[src/rtl/verify_block_pkg.sv]
// Shared definitions for the block verifier: FSM encoding, reject codes and
// the block message field layout used by both the miner and the verifier.
package verify_block_pkg;

   typedef enum logic [2:0] {
      S_IDLE   = 3'd0,
      S_LOAD   = 3'd1,
      S_HASH   = 3'd2,
      S_CHECK  = 3'd3,
      S_COMMIT = 3'd4
   } state_t;

   localparam logic [2:0] RC_OK       = 3'd0;
   localparam logic [2:0] RC_BAD_PREV = 3'd1;
   localparam logic [2:0] RC_BAD_SIG  = 3'd2;
   localparam logic [2:0] RC_BAD_HASH = 3'd3;
   localparam logic [2:0] RC_BAD_DIFF = 3'd4;
   localparam logic [2:0] RC_NO_FUNDS = 3'd5;
   localparam logic [2:0] RC_TIMEOUT  = 3'd6;

   localparam int PREV_MSB = 63;
   localparam int PREV_LSB = 56;
   localparam int AMT_MSB  = 55;
   localparam int AMT_LSB  = 48;
   localparam int SIG_MSB  = 47;
   localparam int SIG_LSB  = 40;
   localparam int DIR_BIT  = 39;

   localparam int TABLE_BYTES = 36;

endpackage

[src/rtl/pearson_hash64.sv]
// Pearson hash of a 64-bit message, one byte per cycle, MSB byte first.
// The 288-bit table is 36 byte entries indexed by (hash ^ byte) mod 36.
module pearson_hash64
   import verify_block_pkg::*;
(
   input  logic         clock,
   input  logic         reset_n,
   input  logic         enable,
   input  logic [63:0]  message,
   input  logic [287:0] random_table,
   output logic [7:0]   hash,
   output logic         finished
);

   logic [2:0] idx;
   logic [7:0] msg_byte;
   logic [7:0] mix;
   logic [5:0] tidx;
   logic [7:0] tbl [TABLE_BYTES];

   always_comb begin
      for (int k = 0; k < TABLE_BYTES; k++) begin
         tbl[k] = random_table[8*k +: 8];
      end
      msg_byte = message[{3'd7 - idx, 3'b000} +: 8];
      mix      = hash ^ msg_byte;
      tidx     = 6'(mix % 8'(TABLE_BYTES));
   end

   // finished is sticky until the next reset so the consumer cannot miss it
   always_ff @(posedge clock) begin
      if (!reset_n) begin
         hash     <= 8'd0;
         idx      <= 3'd0;
         finished <= 1'b0;
      end else if (enable && !finished) begin
         hash <= tbl[tidx];
         idx  <= idx + 3'd1;
         if (idx == 3'd7) finished <= 1'b1;
      end
   end

endmodule

[src/rtl/verify_block.sv]
// Verifies a mined block (linkage, signature, hash, difficulty, funds) and
// commits accepted transfers to the two-player ledger; last_hash is the chain tip.
module verify_block
   import verify_block_pkg::*;
#(
   parameter logic [7:0] INIT_BALANCE    = 8'd100,
   parameter int         DIFFICULTY_BITS = 4,
   parameter int         RESET_HOLD      = 2,
   parameter int         HASH_TIMEOUT    = 255
) (
   input  logic         clock,
   input  logic         resetn,
   input  logic         start,
   input  logic [63:0]  message,
   input  logic [7:0]   claimed_hash,
   input  logic [287:0] random_table,
   input  logic [7:0]   p1_sig,
   input  logic [7:0]   p2_sig,
   output logic         busy,
   output logic         done,
   output logic         accepted,
   output logic [2:0]   reject_code,
   output logic [7:0]   p1_balance,
   output logic [7:0]   p2_balance,
   output logic [7:0]   last_hash,
   output state_t       state_dbg
);

   localparam int CNT_MAX = (RESET_HOLD > HASH_TIMEOUT) ? RESET_HOLD : HASH_TIMEOUT;
   localparam int CW      = $clog2(CNT_MAX + 1);

   state_t          state;
   logic [63:0]     msg_q;
   logic [7:0]      claimed_q;
   logic [7:0]      computed_q;
   logic            timeout_q;
   logic [CW-1:0]   cnt;
   logic            core_rstn;
   logic [7:0]      hash_value;
   logic            hash_finished;

   logic [7:0] prev_f, amt_f, sig_f;
   logic       dir_f;
   logic [7:0] payer_bal, payee_bal, payer_sig, payer_new, payee_new;
   logic [8:0] payee_sum;
   logic [2:0] verdict;

   assign state_dbg = state;
   assign prev_f    = msg_q[PREV_MSB:PREV_LSB];
   assign amt_f     = msg_q[AMT_MSB:AMT_LSB];
   assign sig_f     = msg_q[SIG_MSB:SIG_LSB];
   assign dir_f     = msg_q[DIR_BIT];

   pearson_hash64 u_hash (
      .clock        (clock),
      .reset_n      (core_rstn),
      .enable       (1'b1),
      .message      (msg_q),
      .random_table (random_table),
      .hash         (hash_value),
      .finished     (hash_finished)
   );

   // First failing check wins; direction 1 means P2 is the payer.
   always_comb begin
      payer_bal = dir_f ? p2_balance : p1_balance;
      payee_bal = dir_f ? p1_balance : p2_balance;
      payer_sig = dir_f ? p2_sig : p1_sig;
      payee_sum = {1'b0, payee_bal} + {1'b0, amt_f};
      payee_new = payee_sum[8] ? 8'hFF : payee_sum[7:0];
      payer_new = payer_bal - amt_f;
      verdict   = RC_OK;
      if (timeout_q)                                          verdict = RC_TIMEOUT;
      else if (prev_f != last_hash)                           verdict = RC_BAD_PREV;
      else if (sig_f != payer_sig)                            verdict = RC_BAD_SIG;
      else if (computed_q != claimed_q)                       verdict = RC_BAD_HASH;
      else if ((computed_q >> (8 - DIFFICULTY_BITS)) != 8'd0) verdict = RC_BAD_DIFF;
      else if (payer_bal < amt_f)                             verdict = RC_NO_FUNDS;
   end

   always_ff @(posedge clock) begin
      if (!resetn) begin
         state       <= S_IDLE;
         busy        <= 1'b0;
         done        <= 1'b0;
         accepted    <= 1'b0;
         reject_code <= RC_OK;
         p1_balance  <= INIT_BALANCE;
         p2_balance  <= INIT_BALANCE;
         last_hash   <= 8'd0;
         msg_q       <= 64'd0;
         claimed_q   <= 8'd0;
         computed_q  <= 8'd0;
         timeout_q   <= 1'b0;
         cnt         <= '0;
         core_rstn   <= 1'b0;
      end else begin
         done <= 1'b0;
         case (state)
            S_IDLE: begin
               if (start) begin
                  msg_q     <= message;
                  claimed_q <= claimed_hash;
                  timeout_q <= 1'b0;
                  cnt       <= '0;
                  busy      <= 1'b1;
                  state     <= S_LOAD;
               end
            end
            S_LOAD: begin
               if (cnt == CW'(RESET_HOLD - 1)) begin
                  cnt       <= '0;
                  core_rstn <= 1'b1;
                  state     <= S_HASH;
               end else begin
                  cnt <= cnt + 1'b1;
               end
            end
            S_HASH: begin
               if (hash_finished) begin
                  computed_q <= hash_value;
                  core_rstn  <= 1'b0;
                  state      <= S_CHECK;
               end else if (cnt == CW'(HASH_TIMEOUT - 1)) begin
                  timeout_q <= 1'b1;
                  core_rstn <= 1'b0;
                  state     <= S_CHECK;
               end else begin
                  cnt <= cnt + 1'b1;
               end
            end
            S_CHECK: begin
               done        <= 1'b1;
               busy        <= 1'b0;
               accepted    <= (verdict == RC_OK);
               reject_code <= verdict;
               if (verdict == RC_OK) begin
                  last_hash <= computed_q;
                  if (dir_f) begin
                     p2_balance <= payer_new;
                     p1_balance <= payee_new;
                  end else begin
                     p1_balance <= payer_new;
                     p2_balance <= payee_new;
                  end
               end
               state <= S_COMMIT;
            end
            S_COMMIT: state <= S_IDLE;
            default:  state <= S_IDLE;
         endcase
      end
   end

endmodule

[config.mk]
export PLATFORM = asap7
export DESIGN_NAME = verify_block
export DESIGN_NICKNAME = d
export VERILOG_FILES = /design/src/rtl/verify_block_pkg.sv /design/src/rtl/pearson_hash64.sv /design/src/rtl/verify_block.sv
export SDC_FILE = /design/constraint.sdc
export NUM_CORES = 1
export LEC_CHECK = 0
export CORE_MARGIN = 1
export CORE_UTILIZATION = 58
export CORNER = TC
export DETAILED_ROUTE_END_ITERATION = 16
export DONT_BUFFER_PORTS = 1
export HOLD_SLACK_MARGIN = 2.0
export MAX_ROUTING_LAYER = M5
export PLACE_DENSITY = 0.79
export SLEW_MARGIN = 15
export SYNTH_ARGS = -nofsm -noshare
export SYNTH_HDL_FRONTEND = slang
export SYNTH_HIERARCHICAL = 1
export SYNTH_MINIMUM_KEEP_SIZE = 0
export SYNTH_SLANG_ARGS = --single-unit
[constraint.sdc]
# times in ps, capacitances in fF
create_clock -name clock -period 520 [get_ports clock]
set_input_delay 78 -clock clock [delete_from_list [all_inputs] [get_ports clock]]
set_output_delay 78 -clock clock [all_outputs]
set_load 2 [all_outputs]
# Yosys cells after proc, flatten, opt, wreduce, memory -nomap -nowiden

Index checks and enable logic that the tools add are counted.

Flip-flop bits (word level): 135
Input bits: 379
Output and inout bits: 33
Logic and storage cells: 96

$add $sub $neg: 5
Div/mod/pow operators: 1
$lt $le $gt $ge: 2
Eq/ne operators: 15
Shifts and indexed selects: 1
Mux-type cells: 38
Bitwise operators: 2
Reductions and logical operators: 15

Operators with widths:

| operator              | count |
|---|---|
| $mux W8               | 12 |
| $shiftx A64 B7 Y8     | 1 |
| $bmux W8 S6           | 1 |
| $mux W3               | 10 |
| $ne A8 B8 Y1          | 3 |
| $pmux W8 S3           | 1 |
| $pmux W3 S4           | 1 |
| $mux W1               | 10 |
| $ne A2 B2 Y1 const B  | 5 |
| $add A8 B8 Y9         | 1 |
| $add A8 B1 Y8 const B | 1 |
| $eq A8 B1 Y1 const B  | 1 |
| $eq A8 B8 Y1 const B  | 1 |
| $lt A8 B8 Y1          | 1 |
| $mod A8 B6 Y8 const B | 1 |
| $reduce_and A2 Y1     | 4 |
| $reduce_and A4 Y1     | 2 |
| $reduce_bool A8 Y1    | 1 |
| $sub A8 B8 Y8         | 1 |
| $xor A8 B8 Y8         | 1 |
| $ge A7 B7 Y1 const B  | 1 |
| $not A6 Y7            | 1 |
| $eq A3 B2 Y1 const B  | 2 |
| $logic_not A3 Y1      | 2 |
| 9 further kinds       | 14 |

# Logic depth before layout (Yosys ltp)

Gate-level depths: netlist of run 1.

Word-level depth: 10
Mapped depth: 19
Depth with buffers taken out: 16

# Modules after synthesis

The synthesis of run 1 kept the hierarchy.

By module, submodules not included:

| module         | times used | cells an instance | area each (um2) | sequential area each (um2) |
|---|---|---|---|---|
| verify_block   | 1          | 747               | 96.243          | 35.867 |
| pearson_hash64 | 1          | 729               | 76.851          | 3.499 |

# Worst setup path after synthesis of run 1

OpenSTA, ideal clock, no wires.

Path kind: register to register
Start point: register msg_q[39]
End point: register u_hash.hash[4]
Setup time: 6.2 ps
Arrival time: 551.8 ps
Data required time: 513.8 ps
Slack: -38.0 ps
Cell stages (with the launch flop): 17
Buffers on the path: 5
Period minus slack after synthesis: 558.0 ps
Cell sequence: DFFHQNx1 > BUFx12f > INVx4 > BUFx2 > BUFx2 > NAND2x1 > AO33x2 > OR3x1 > OA211x2 > BUFx2 > AO21x1 > AO221x2 > BUFx3 > OA211x2 > OR4x1 > OA211x2 > OA31x2

Cells in the longest elaborated chain, start to end: 7

RTL lines:

| element                                    | RTL line             | RTL |
|---|---|---|
| start: declaration                         | verify_block.sv:33   | `logic [63:0] msg_q;` |
| start signal: assignment                   | verify_block.sv:102  | `msg_q <= message;` |
| $shiftx A64 B7 Y8                          | pearson_hash64.sv:25 | `msg_byte = message[{3'd7 - idx, 3'b000} +: 8];` |
| $xor A8 B8 Y8                              | pearson_hash64.sv:26 | `mix = hash ^ msg_byte;` |
| $mod A8 B6 Y8                              | pearson_hash64.sv:27 | `tidx = 6'(mix % 8'(TABLE_BYTES));` |
| $not A6 Y7 (implied by the code)           | pearson_hash64.sv:37 | `hash <= tbl[tidx];` |
| $bmux W8 S6                                | pearson_hash64.sv:37 |  |
| $mux W8 (implied by the code) (2 in a row) | pearson_hash64.sv:37 |  |
| end signal: assignment                     | pearson_hash64.sv:37 |  |
| end: declaration                           | pearson_hash64.sv:11 | `output logic [7:0] hash,` |

Every way passes these cells. The select of a mux whose other input is x is not followed.
A chain may end at the register's enable or synchronous reset.

# Worst setup path after layout of run 1

Start point: register u_hash.idx[0]
End point: register u_hash.hash[3]

Cells in the longest elaborated chain, start to end: 8

RTL lines:

| element                                    | RTL line             | RTL |
|---|---|---|
| start: declaration                         | pearson_hash64.sv:15 | `logic [2:0] idx;` |
| start signal: assignment                   | pearson_hash64.sv:38 | `idx <= idx + 3'd1;` |
| $sub A3 B3 Y3                              | pearson_hash64.sv:25 |  |
| $shiftx A64 B7 Y8                          | pearson_hash64.sv:25 |  |
| $xor A8 B8 Y8                              | pearson_hash64.sv:26 |  |
| $mod A8 B6 Y8                              | pearson_hash64.sv:27 |  |
| $not A6 Y7 (implied by the code)           | pearson_hash64.sv:37 |  |
| $bmux W8 S6                                | pearson_hash64.sv:37 |  |
| $mux W8 (implied by the code) (2 in a row) | pearson_hash64.sv:37 |  |

Every way passes these cells. The select of a mux whose other input is x is not followed.

==> results of run 1 <==
## layout by cell type, fill, tap and decap left out, types with 7 or more instances in the layout
master | Yosys | final
OA211x2 | 193 | 193
AND2x2 | 163 | 160
INVx1 | 147 | 147
DFFHQNx1 | 135 | 133
NAND2x1 | 124 | 122
AO21x1 | 109 | 108
OR2x2 | 90 | 90
BUFx3 | 6 | 64
AO221x1 | 63 | 63
AND3x1 | 40 | 40
OA21x2 | 38 | 38
XNOR2x2 | 37 | 37
BUFx6f | 6 | 28
OR3x1 | 27 | 26
BUFx10 | 0 | 19
OR4x1 | 18 | 18
OAI21x1 | 15 | 15
AO33x2 | 14 | 14
NOR2x1 | 14 | 13
AND4x1 | 13 | 13
OA31x2 | 12 | 12
AOI221x1 | 11 | 11
MAJx2 | 8 | 8
OA33x2 | 8 | 8
AO211x2 | 7 | 7
XOR2x2 | 7 | 7
BUFx2 | 99 | 7
## flip-flops by register name (all words and copies together) (netlist names)
register         cells
msg_q               64
claimed_q            8
cnt                  8
computed_q           8
last_hash            8
p1_balance           8
p2_balance           8
u_hash/hash          8
reject_code          3
state_dbg            3
u_hash/idx           3
accepted             1
busy                 1
core_rstn            1
done                 1
timeout_q            1
u_hash/finished      1
## area by class of cell
| type | count | area (um^2) |
|---|---|---|
| Timing Repair Buffer | 109 | 12.4 |
| Tap cell | 126 | 3.67 |
| Clock inverter | 9 | 1.31 |
| Clock buffer | 23 | 4.80 |
| Inverter | 152 | 6.82 |
| Tie cell | 3 | 0.131 |
| Fill cell | 1437 | 107 |
| Sequential cell | 135 | 39.4 |
| Multi-Input combinational cell | 1072 | 118 |
## repair_timing
item,CTS,global route
gates resized for setup,33,11
hold buffers,1,1
setup endpoints to repair,8,8
pin swaps,20,10
cloned,12,1
setup buffers,25,5
hold endpoints to repair,2,4
## kinds of logic (layout without fill, tap and decap cells)
family	Yosys count	count (layout)	synth area share (%)
other	1	3	0.0253
buffers and inverters	272	293	9.77
AND/OR/NAND/NOR	515	515	27.2
AO/OA/AOI/OAI	492	495	34.5
XOR/XNOR	47	48	4.38
flip-flops	135	135	22.7
adder cells (fa/ha/maj)	14	14	1.31
## worst paths after layout
check | end | slack, ps | cells past startpoint | from
setup / recovery | u_hash/hash[3] | -7 | 13 | u_hash/idx[0]
hold / removal | claimed_q[1] | 10 | 1 | claimed_hash[1]
setup reg to reg | u_hash/hash[3] | -7 | 13 | u_hash/idx[0]
hold reg to reg | reject_code[2] | 64 | 1 | reject_code[2]
## power groups by stage
| stage | registers (mW) | logic, mW | clock network (mW) |
|---|---|---|---|
| after floorplan | 0.467 | 1.98 | 0 |
| after detailed placement | 0.478 | 2.18 | 0 |
| after global placement | 0.478 | 2.17 | 0 |
| after global routing | 0.471 | 2.49 | 0.353 |
| after CTS | 0.469 | 2.36 | 0.342 |
| final | 0.469 | 2.42 | 0.341 |
## layer usage
layer  part of all wire, %  wire length (um)  GRT usage (%)
M7                       0                 0              -
M6                       0                 0              -
M5                     5.9               292           5.23
M4                      15               753           5.78
M3                      46              2270           30.8
M2                      33              1620           33.5
## through the flow
stage	instances	TNS, ps	setup slack (ps)	util, %
after global routing	1629	-89.1	-13.8	63.6
final	1629	-38.3	-7.06	63.6
after global placement	1553	-50.2	-8.10	59.4
after CTS	1623	-9.82	-3.45	63.2
after detailed placement	1553	-96.7	-13.4	59.4
after floorplan	1478	0	2.01	-
==> flow_metrics.py, run 1 <==
metrics = {
    "yosys": {
        "synthTopCellsByArea": "DFFHQNx1 (23%), OA211x2 (13%), AND2x2 (8.2%)",
        "synth_common_cells": "OA211x2 (193), AND2x2 (163), INVx1 (147), DFFHQNx1 (135), NAND2x1 (124)",
        "synth_cell_types": 55,
        "yosys.area.top_type": "DFFHQNx1",
        "synth_area_per_cell_um2": 0.117,
        "yosysWarnings": 33,
        "synth_seq_cells": 135,
        "yosysMostFrequentCell": "OA211x2",
        "synth-main-ff-cell": "DFFHQNx1",
        "synth_area_um2": 173,
        "yosysTopAreaCellShare_pct": 22.7,
        "synth-async-reset-ratio_pct": 0,
        "ys_seq_area_share_pct": 22.7,
        "synthCells": 1476,
    },
    "power_and_ir_drop": {
        "power_density_mw_per_mm2": 17400,
        "p_sw_share_pct": 40.6,
        "ir_drop_uv": 6450,
        "finalPower_mw": 3.23,
        "clkPwrFrac_pct": 10.5,
        "p_switching_mw": 1.31,
        "pwr-share-comb_pct": 75.0,
        "p_seq_share_pct": 14.5,
        "internal_power_mw": 1.92,
        "leakagePower_nw": 176,
    },
    "route": {
        "drt-initial-drc-count": 571,
        "vias_per_cell": 8.95,
        "wl_um": 4930,
        "first_pass_iters": 5,
        "drc": 0,
        "wl_per_cell_um": 3.03,
        "routed-via-count": 14600,
        "ant_nets": 0,
    },
    "setup_path": {
        "worstPathArrival_ps": 604,
        "cp_cell_sequence": "BUFx6f, BUFx6f, NAND2x2, AO33x2, OR3x1, OA211x2, OA211x2, BUFx6f, AO221x2, OA211x2, OA33x2, OA211x2, OA31x2",
        "slowest_stage": "DFFHQNx2",
        "critical_path_buf_inv_count": 3,
        "required_ps": 597,
        "cpPeakStageDelay_ps": 73,
        "crit_path_end_kind": "flip-flop",
        "critPathKind": "flip-flop to flip-flop",
        "cp_common_cell": "OA211x2",
        "path_delay_family": "compound AO/OA/AOI/OAI gates",
        "critPathMaxFanout": 8,
        "start_kind": "flip-flop",
    },
    "sta": {
        "fin_crit_sh_pct": 101,
        "rsz0062_at_grt": "true",
        "clock_skew_ps": 7.00,
        "drv_slew": 0,
        "period_needed_ps": 527,
        "hold_viol_final": 0,
        "max_freq_mhz": 1900,
        "slew_headroom_pct": 29.2,
        "setup_viol": 8,
        "worstMarginPinSlew_ps": 227,
        "holdWs_ps": 9.69,
        "fin_ws_ps": -7.06,
    },
    "grt": {
        "grt_pass1_vias": 13100,
        "grt_max_degree": 110,
        "grt_pass1_wl_um": 7120,
        "track_usage_pct": 20.1,
        "grt_overflow_total": 0,
    },
    "placement": {
        "routabilityCongestion": 0.720,
        "hpwl_um": 3730,
        "place_area_um2": 174,
        "portBuffers": 0,
    },
    "cells_and_area": {
        "syn2layout_area_growth_pct": 7.64,
        "diodes": 0,
        "drive_above_1_share_pct": 49.8,
        "stdcell_area_um2": 186,
        "nets": 1875,
    },
    "floorplanning": {
        "initial_core_util_pct": 59.1,
        "die_y_um": 19.3,
        "die_x_um": 19.3,
        "ios": 412,
        "std_cell_rows": 63,
        "die-area_um2": 372,
        "core_area_um2": 293,
    },
    "clock_network": {
        "cts_tree": "built",
        "cts_buffer_depth": 2,
        "h-tree-depth": 4,
        "cts_buffers": 17,
        "clkTransAtPathRegs_ps": 16,
        "clkSinkCount": 135,
        "cts-root-buf": "BUFx4",
        "clkLatencyLatePin_ps": 86,
    },
    "run_status": {
        "violations": "negative setup slack",
        "status": "finished, violations left",
    },
    "job": {
        "cap_violations": 0,
    },
    "hold_path": {
        "hold_class": "input port to flip-flop",
    },
}
No activity file was read; power rests on OpenSTA's default activity.
==> run 2, diff against run 1 <==
--- a/config.mk
+++ b/config.mk
@@ -13,9 +13,8 @@
 export HOLD_SLACK_MARGIN = 2.0
 export MAX_ROUTING_LAYER = M5
 export PLACE_DENSITY = 0.79
+export REMOVE_ABC_BUFFERS = 1
 export SLEW_MARGIN = 15
 export SYNTH_ARGS = -nofsm -noshare
 export SYNTH_HDL_FRONTEND = slang
-export SYNTH_HIERARCHICAL = 1
-export SYNTH_MINIMUM_KEEP_SIZE = 0
 export SYNTH_SLANG_ARGS = --single-unit
==> run 2 against run 1 <==
The run still ends with negative setup slack unresolved. Largest power group unchanged. Synthesized cell count decreased by 4.6%. Non-clock buffer count decreased by 39. Setup slack improved by 0.90 ps. Sequential power fell by 12%. Critical path type unchanged. Die area is 3.7% lower. Via count decreased by 9.2%. Area after synthesis decreased by 4.1%. Critical path depth grew 2. Combinational power down 40%. Routed wire length shrank 13%. Total power is 31% lower. Clock power grew 4%.
==> flow_metrics.py, run 2 <==
metrics = {
    "yosys": {
        "yosysTopAreaCellShare_pct": 23.7,
        "synth_area_per_cell_um2": 0.118,
        "synth_common_cells": "NAND2x1 (172), OA211x2 (153), DFFHQNx1 (135), AND2x2 (126), INVx1 (119)",
        "yosysMostFrequentCell": "NAND2x1",
        "synth-main-ff-cell": "DFFHQNx1",
        "yosysWarnings": 1,
        "ys_seq_area_share_pct": 23.7,
        "yosys.area.top_type": "DFFHQNx1",
        "synthTopCellsByArea": "DFFHQNx1 (24%), OA211x2 (11%), NAND2x1 (9.1%)",
        "synth_area_um2": 166,
        "synth_seq_cells": 135,
        "synthCells": 1408,
        "synth_cell_types": 42,
        "synth-async-reset-ratio_pct": 0,
    },
    "clock_network": {
        "clkLatencyLatePin_ps": 87,
        "cts-root-buf": "BUFx4",
        "h-tree-depth": 4,
        "clkSinkCount": 135,
        "clkTransAtPathRegs_ps": 16,
        "cts_tree": "built",
        "cts_buffers": 17,
        "cts_buffer_depth": 2,
    },
    "power_and_ir_drop": {
        "power_density_mw_per_mm2": 12800,
        "leakagePower_nw": 150,
        "ir_drop_uv": 4080,
    },
    "sta": {
        "clock_skew_ps": 7.73,
        "holdWs_ps": 6.38,
        "slew_headroom_pct": 24.6,
        "fin_ws_ps": -6.17,
        "drv_slew": 0,
        "max_freq_mhz": 1900,
        "setup_viol": 4,
        "worstMarginPinSlew_ps": 241,
        "fin_crit_sh_pct": 101,
        "hold_viol_final": 0,
        "period_needed_ps": 526,
        "rsz0062_at_grt": "true",
    },
    "floorplanning": {
        "initial_core_util_pct": 58.8,
        "core_area_um2": 282,
        "ios": 412,
        "die_y_um": 18.9,
        "die-area_um2": 358,
        "std_cell_rows": 62,
        "die_x_um": 18.9,
    },
    "hold_path": {
        "hold_class": "input port to flip-flop",
        "holdPathEnd": "state_dbg[2]",
        "holdPathStages": 1,
        "min-delay-start": "resetn",
    },
    "grt": {
        "grt_overflow_total": 0,
        "grt_pass1_vias": 12100,
        "grt_max_degree": 114,
        "grt_pass1_wl_um": 6340,
        "track_usage_pct": 18.0,
    },
    "cells_and_area": {
        "final_common_cell": "NAND2x1",
        "diodes": 0,
        "stdcell_count": 1519,
        "nets": 1769,
        "drive_above_1_share_pct": 38.6,
        "largest_reg_flops": 64,
        "syn2layout_area_growth_pct": 5.11,
        "top_register": "msg_q",
        "utilization_pct": 61.8,
        "final_cell_mix": "NAND2x1 (172), OA211x2 (153), DFFHQNx1 (134)",
        "stdcell_area_um2": 174,
    },
    "route": {
        "vias_per_cell": 8.71,
        "wl_per_cell_um": 2.81,
        "ant_nets": 0,
        "drt-initial-drc-count": 427,
        "first_pass_iters": 6,
        "routed-via-count": 13200,
        "drc": 0,
        "wl_um": 4270,
    },
    "setup_path": {
        "worstPathArrival_ps": 597,
        "start_kind": "flip-flop",
        "crit_path_end_kind": "flip-flop",
        "r2r_setup_slack_ps": -6,
        "critPathKind": "flip-flop to flip-flop",
        "r2r-end": "p1_balance[6]",
        "r2r_cells": 15,
        "required_ps": 591,
        "critPathMaxFanout": 35,
        "crit_start": "msg_q[39]",
        "r2r-start": "msg_q[39]",
    },
    "run_status": {
        "violations": "negative setup slack",
        "status": "finished, violations left",
    },
    "job": {
        "cap_violations": 0,
    },
    "placement": {
        "place_area_um2": 166,
        "routabilityCongestion": 0.698,
        "hpwl_um": 3280,
        "placedCellCount": 1467,
        "portBuffers": 0,
    },
}
[run 2: layout make-up]
type	count	area [um^2]
timing repair inverter	1	0.0437
tap	124	3.62
clock buffer	23	5.07
sequential	135	39.4
inverter	120	5.32
clock inverter	9	1.09
multi-input combinational	1037	113
fill	1480	108
timing repair buffer	70	7.23
[run 2: timing repair]
action	in CTS	in global routing
setup endpoints to repair	12	16
gates cloned	0	1
setup buffers	2	1
hold endpoints to repair	2	15
hold buffers	1	15
resized for setup	3	5
pin swaps	2	0
[run 2: logic make-up (layout without fill, tap and decap cells)]
family / Yosys count / count (layout) / synth area share [%]
xor+xnor: 43 / 43 / 4.17
simple gates: 464 / 464 / 25.1
compound gates: 508 / 508 / 36.4
fa+ha+maj: 22 / 22 / 2.09
flops: 135 / 135 / 23.7
buf+inv: 236 / 223 / 8.51
[run 2: critical path, cell delays in order, from the launching register on]
cell	delay, ps
DFFHQNx1	64
BUFx6f	30
BUFx10	31
AND2x2	28
AO21x1	28
FAx1	38
FAx1	34
MAJx2	40
MAJx2	31
MAJx2	32
MAJx2	38
AND3x1	21
AO21x1	21
OR2x2	22
OA211x2	35
INVx1	9
[run 2: worst max-delay path by stage]
stage / endpoint / slack [ps] / depth (start not counted)
after global placement: p2_balance[0] / -24 / 15
after CTS: p1_balance[6] / 0.6 / 15
after detailed placement: p1_balance[0] / -30 / 15
after floorplan: u_hash.hash[0] / -672 / 10
after global routing: p1_balance[6] / -12 / 15
final: p1_balance[6] / -6 / 15
[run 2: power breakdown]
group / leakage, nW / internal [mW] / total, mW / switching [mW]
registers: 30.1 / 0.377 / 0.414 / 0.0373
logic: 112 / 0.728 / 1.46 / 0.730
clock network: 8.76 / 0.215 / 0.353 / 0.138
[run 2: per-layer routing]
metal / share of wire (%) / GRT usage (%) / routed length [um]
M7: 0 / - / 0
M2: 34 / 30.1 / 1470
M5: 6.9 / 6.51 / 297
M4: 14 / 6.18 / 615
M3: 44 / 25.5 / 1890
M6: 0 / - / 0
[run 2: through the flow]
stage          power (mW)  setup WS, ps  setup TNS (ps)
2_1_floorplan        1.70          -672          -22112
3_3_place_gp         1.86         -23.7           -80.8
3_5_place_dp         1.87         -30.4            -137
4_1_cts              2.22         0.607               0
5_1_grt              2.30         -11.6           -49.2
6_report             2.22         -6.17           -21.7
==> run 3, diff against run 2 <==
--- a/config.mk
+++ b/config.mk
@@ -12,7 +12,7 @@
 export DONT_BUFFER_PORTS = 1
 export HOLD_SLACK_MARGIN = 2.0
 export MAX_ROUTING_LAYER = M5
-export PLACE_DENSITY = 0.79
+export PLACE_DENSITY = 0.77
 export REMOVE_ABC_BUFFERS = 1
 export SLEW_MARGIN = 15
 export SYNTH_ARGS = -nofsm -noshare
==> run 3 against run 2 <==
The flow now finishes without violations. Largest power group unchanged. Critical endpoint is now u_hash.hash[7]. Non-clock buffer count shrank 16. Routed wire length fell by 1.3%. Via count fell by 2.1%.
==> flow_metrics.py, run 3 (same netlist as run 2, synthesis figures left out) <==
metrics = {
    "sta": {
        "rsz0062_at_grt": "false",
        "period_needed_ps": 514,
        "fin_crit_sh_pct": 98.9,
        "slew_headroom_pct": 25.4,
        "clock_skew_ps": 5.56,
        "holdWs_ps": 7.99,
        "max_freq_mhz": 1940,
        "setup_viol": 0,
        "fin_ws_ps": 5.58,
        "drv_slew": 0,
        "worstMarginPinSlew_ps": 239,
        "hold_viol_final": 0,
        "finalSetupTns_ps": 0,
    },
    "hold_path": {
        "holdPathStages": 1,
        "min-delay-start": "message[15]",
        "hold_class": "input port to flip-flop",
        "holdPathEnd": "msg_q[15]",
    },
    "placement": {
        "placedCellCount": 1465,
        "routabilityCongestion": 0.699,
        "portBuffers": 0,
        "hpwl_um": 3280,
        "post-place-ws_ps": -13.8,
    },
    "setup_path": {
        "cpPeakStageDelay_ps": 75,
        "slowest_stage": "DFFHQNx2",
        "path_delay_family": "compound AO/OA/AOI/OAI gates",
        "required_ps": 599,
        "worstPathArrival_ps": 593,
        "r2r-end": "u_hash.hash[7]",
        "crit_path_end_kind": "flip-flop",
        "cp_cell_sequence": "INVx3, BUFx6f, NAND2x1, AO33x2, OR3x2, OA211x2, OA21x2, OA21x2, OR3x1, BUFx6f, OA211x2, OR3x1, AO31x2",
        "critPathMaxFanout": 28,
        "r2r_cells": 13,
        "r2r_setup_slack_ps": 6,
        "critical_path_buf_inv_count": 3,
        "r2r-start": "u_hash.idx[0]",
        "critPathKind": "flip-flop to flip-flop",
        "start_kind": "flip-flop",
    },
    "grt": {
        "grt_overflow_total": 0,
        "grt_pass1_wl_um": 6270,
        "grt_max_degree": 116,
        "grt_pass1_vias": 12000,
        "track_usage_pct": 17.8,
    },
    "floorplanning": {
        "core_area_um2": 282,
        "die_y_um": 18.9,
        "die-area_um2": 358,
        "die_x_um": 18.9,
        "ios": 412,
        "std_cell_rows": 62,
        "initial_core_util_pct": 58.8,
    },
    "cells_and_area": {
        "syn2layout_area_growth_pct": 4.31,
        "nets": 1752,
        "largest_reg_flops": 64,
        "drive_above_1_share_pct": 37.9,
        "final_common_cell": "NAND2x1",
        "final_cell_mix": "NAND2x1 (172), OA211x2 (153), DFFHQNx1 (134)",
        "diodes": 0,
        "stdcell_count": 1502,
        "top_register": "msg_q",
        "utilization_pct": 61.4,
    },
    "clock_network": {
        "cts_tree": "built",
        "clkSinkCount": 135,
        "clkLatencyLatePin_ps": 85,
        "cts_buffer_depth": 2,
        "cts_buffers": 17,
        "h-tree-depth": 4,
        "cts-root-buf": "BUFx4",
        "clkTransAtPathRegs_ps": 16,
    },
    "route": {
        "drc": 0,
        "vias_per_cell": 8.63,
        "first_pass_iters": 4,
        "routed-via-count": 13000,
        "ant_nets": 0,
        "wl_um": 4220,
        "wl_per_cell_um": 2.81,
        "drt-initial-drc-count": 408,
    },
    "power_and_ir_drop": {
        "leakagePower_nw": 149,
        "power_density_mw_per_mm2": 12800,
        "ir_drop_uv": 4170,
    },
    "run_status": {
        "status": "complete, no violations",
    },
    "job": {
        "cap_violations": 0,
    },
}
## run 3: cell types whose count changed in the layout (fill, tap and decap cells not counted), sizes merged
cell  previous run  this run
BUF             93        77
INV            129       128
## run 3: worst reg2reg max path, stage by stage (launching register included)
cell	delay, ps
DFFHQNx2	75
INVx3	22
BUFx6f	27
NAND2x1	12
AO33x2	46
OR3x2	48
OA211x2	53
OA21x2	23
OA21x2	26
OR3x1	35
BUFx6f	28
OA211x2	61
OR3x1	32
AO31x2	22
## run 3: worst max path at each step
stage                  start             end  slack, ps  cells after the start
2_1_floorplan  u_hash.idx[0]  u_hash.hash[0]       -672                     10
3_3_place_gp       msg_q[39]   p1_balance[0]        -10                     16
3_5_place_dp       msg_q[39]   p2_balance[0]        -14                     16
4_1_cts            msg_q[39]   p2_balance[0]          2                     16
5_1_grt        u_hash.idx[0]  u_hash.hash[7]          1                     13
6_report       u_hash.idx[0]  u_hash.hash[7]          6                     13
## run 3: area by class of cell
type                       instances  area [um^2]
inverter                         120         5.31
clock buffer                      23         4.88
fill                            1490          109
timing repair buffer              54         6.20
multi-input combinational       1037          113
tap                              124         3.62
clock inverter                     9         1.09
sequential                       135         39.4
## run 3: stage by stage
step | power [mW] | instance area (um^2)
2_1_floorplan | 1.70 | 157
3_3_place_gp | 1.85 | 166
3_5_place_dp | 1.86 | 166
4_1_cts | 2.20 | 172
5_1_grt | 2.29 | 173
6_report | 2.21 | 173
## run 3: report_power, final
| part | total (mW) | leakage [nW] | internal, mW | switching, mW |
|---|---|---|---|---|
| Sequential | 0.415 | 30.1 | 0.377 | 0.0381 |
| Clock | 0.343 | 8.44 | 0.206 | 0.138 |
| Combinational | 1.45 | 111 | 0.729 | 0.726 |
## run 3: routing by layer
layer	routed length, um	GRT usage (%)	up-vias
M1	-	-	4932
M2	1480	30.1	6690
M3	1870	25.4	1085
M4	549	5.13	253
M5	323	6.82	0
M6	0	-	0
M7	0	-	-
## run 3: what timing repair did
| action | CTS | global route |
|---|---|---|
| endpoints found under the hold margin | 2 | 0 |
| gates cloned | 0 | 1 |
| hold buffers | 1 | 0 |
| pin swaps | 0 | 1 |
| setup buffers | 0 | 3 |
| resized for setup | 1 | 4 |
| endpoints found under the setup margin | 2 | 11 |
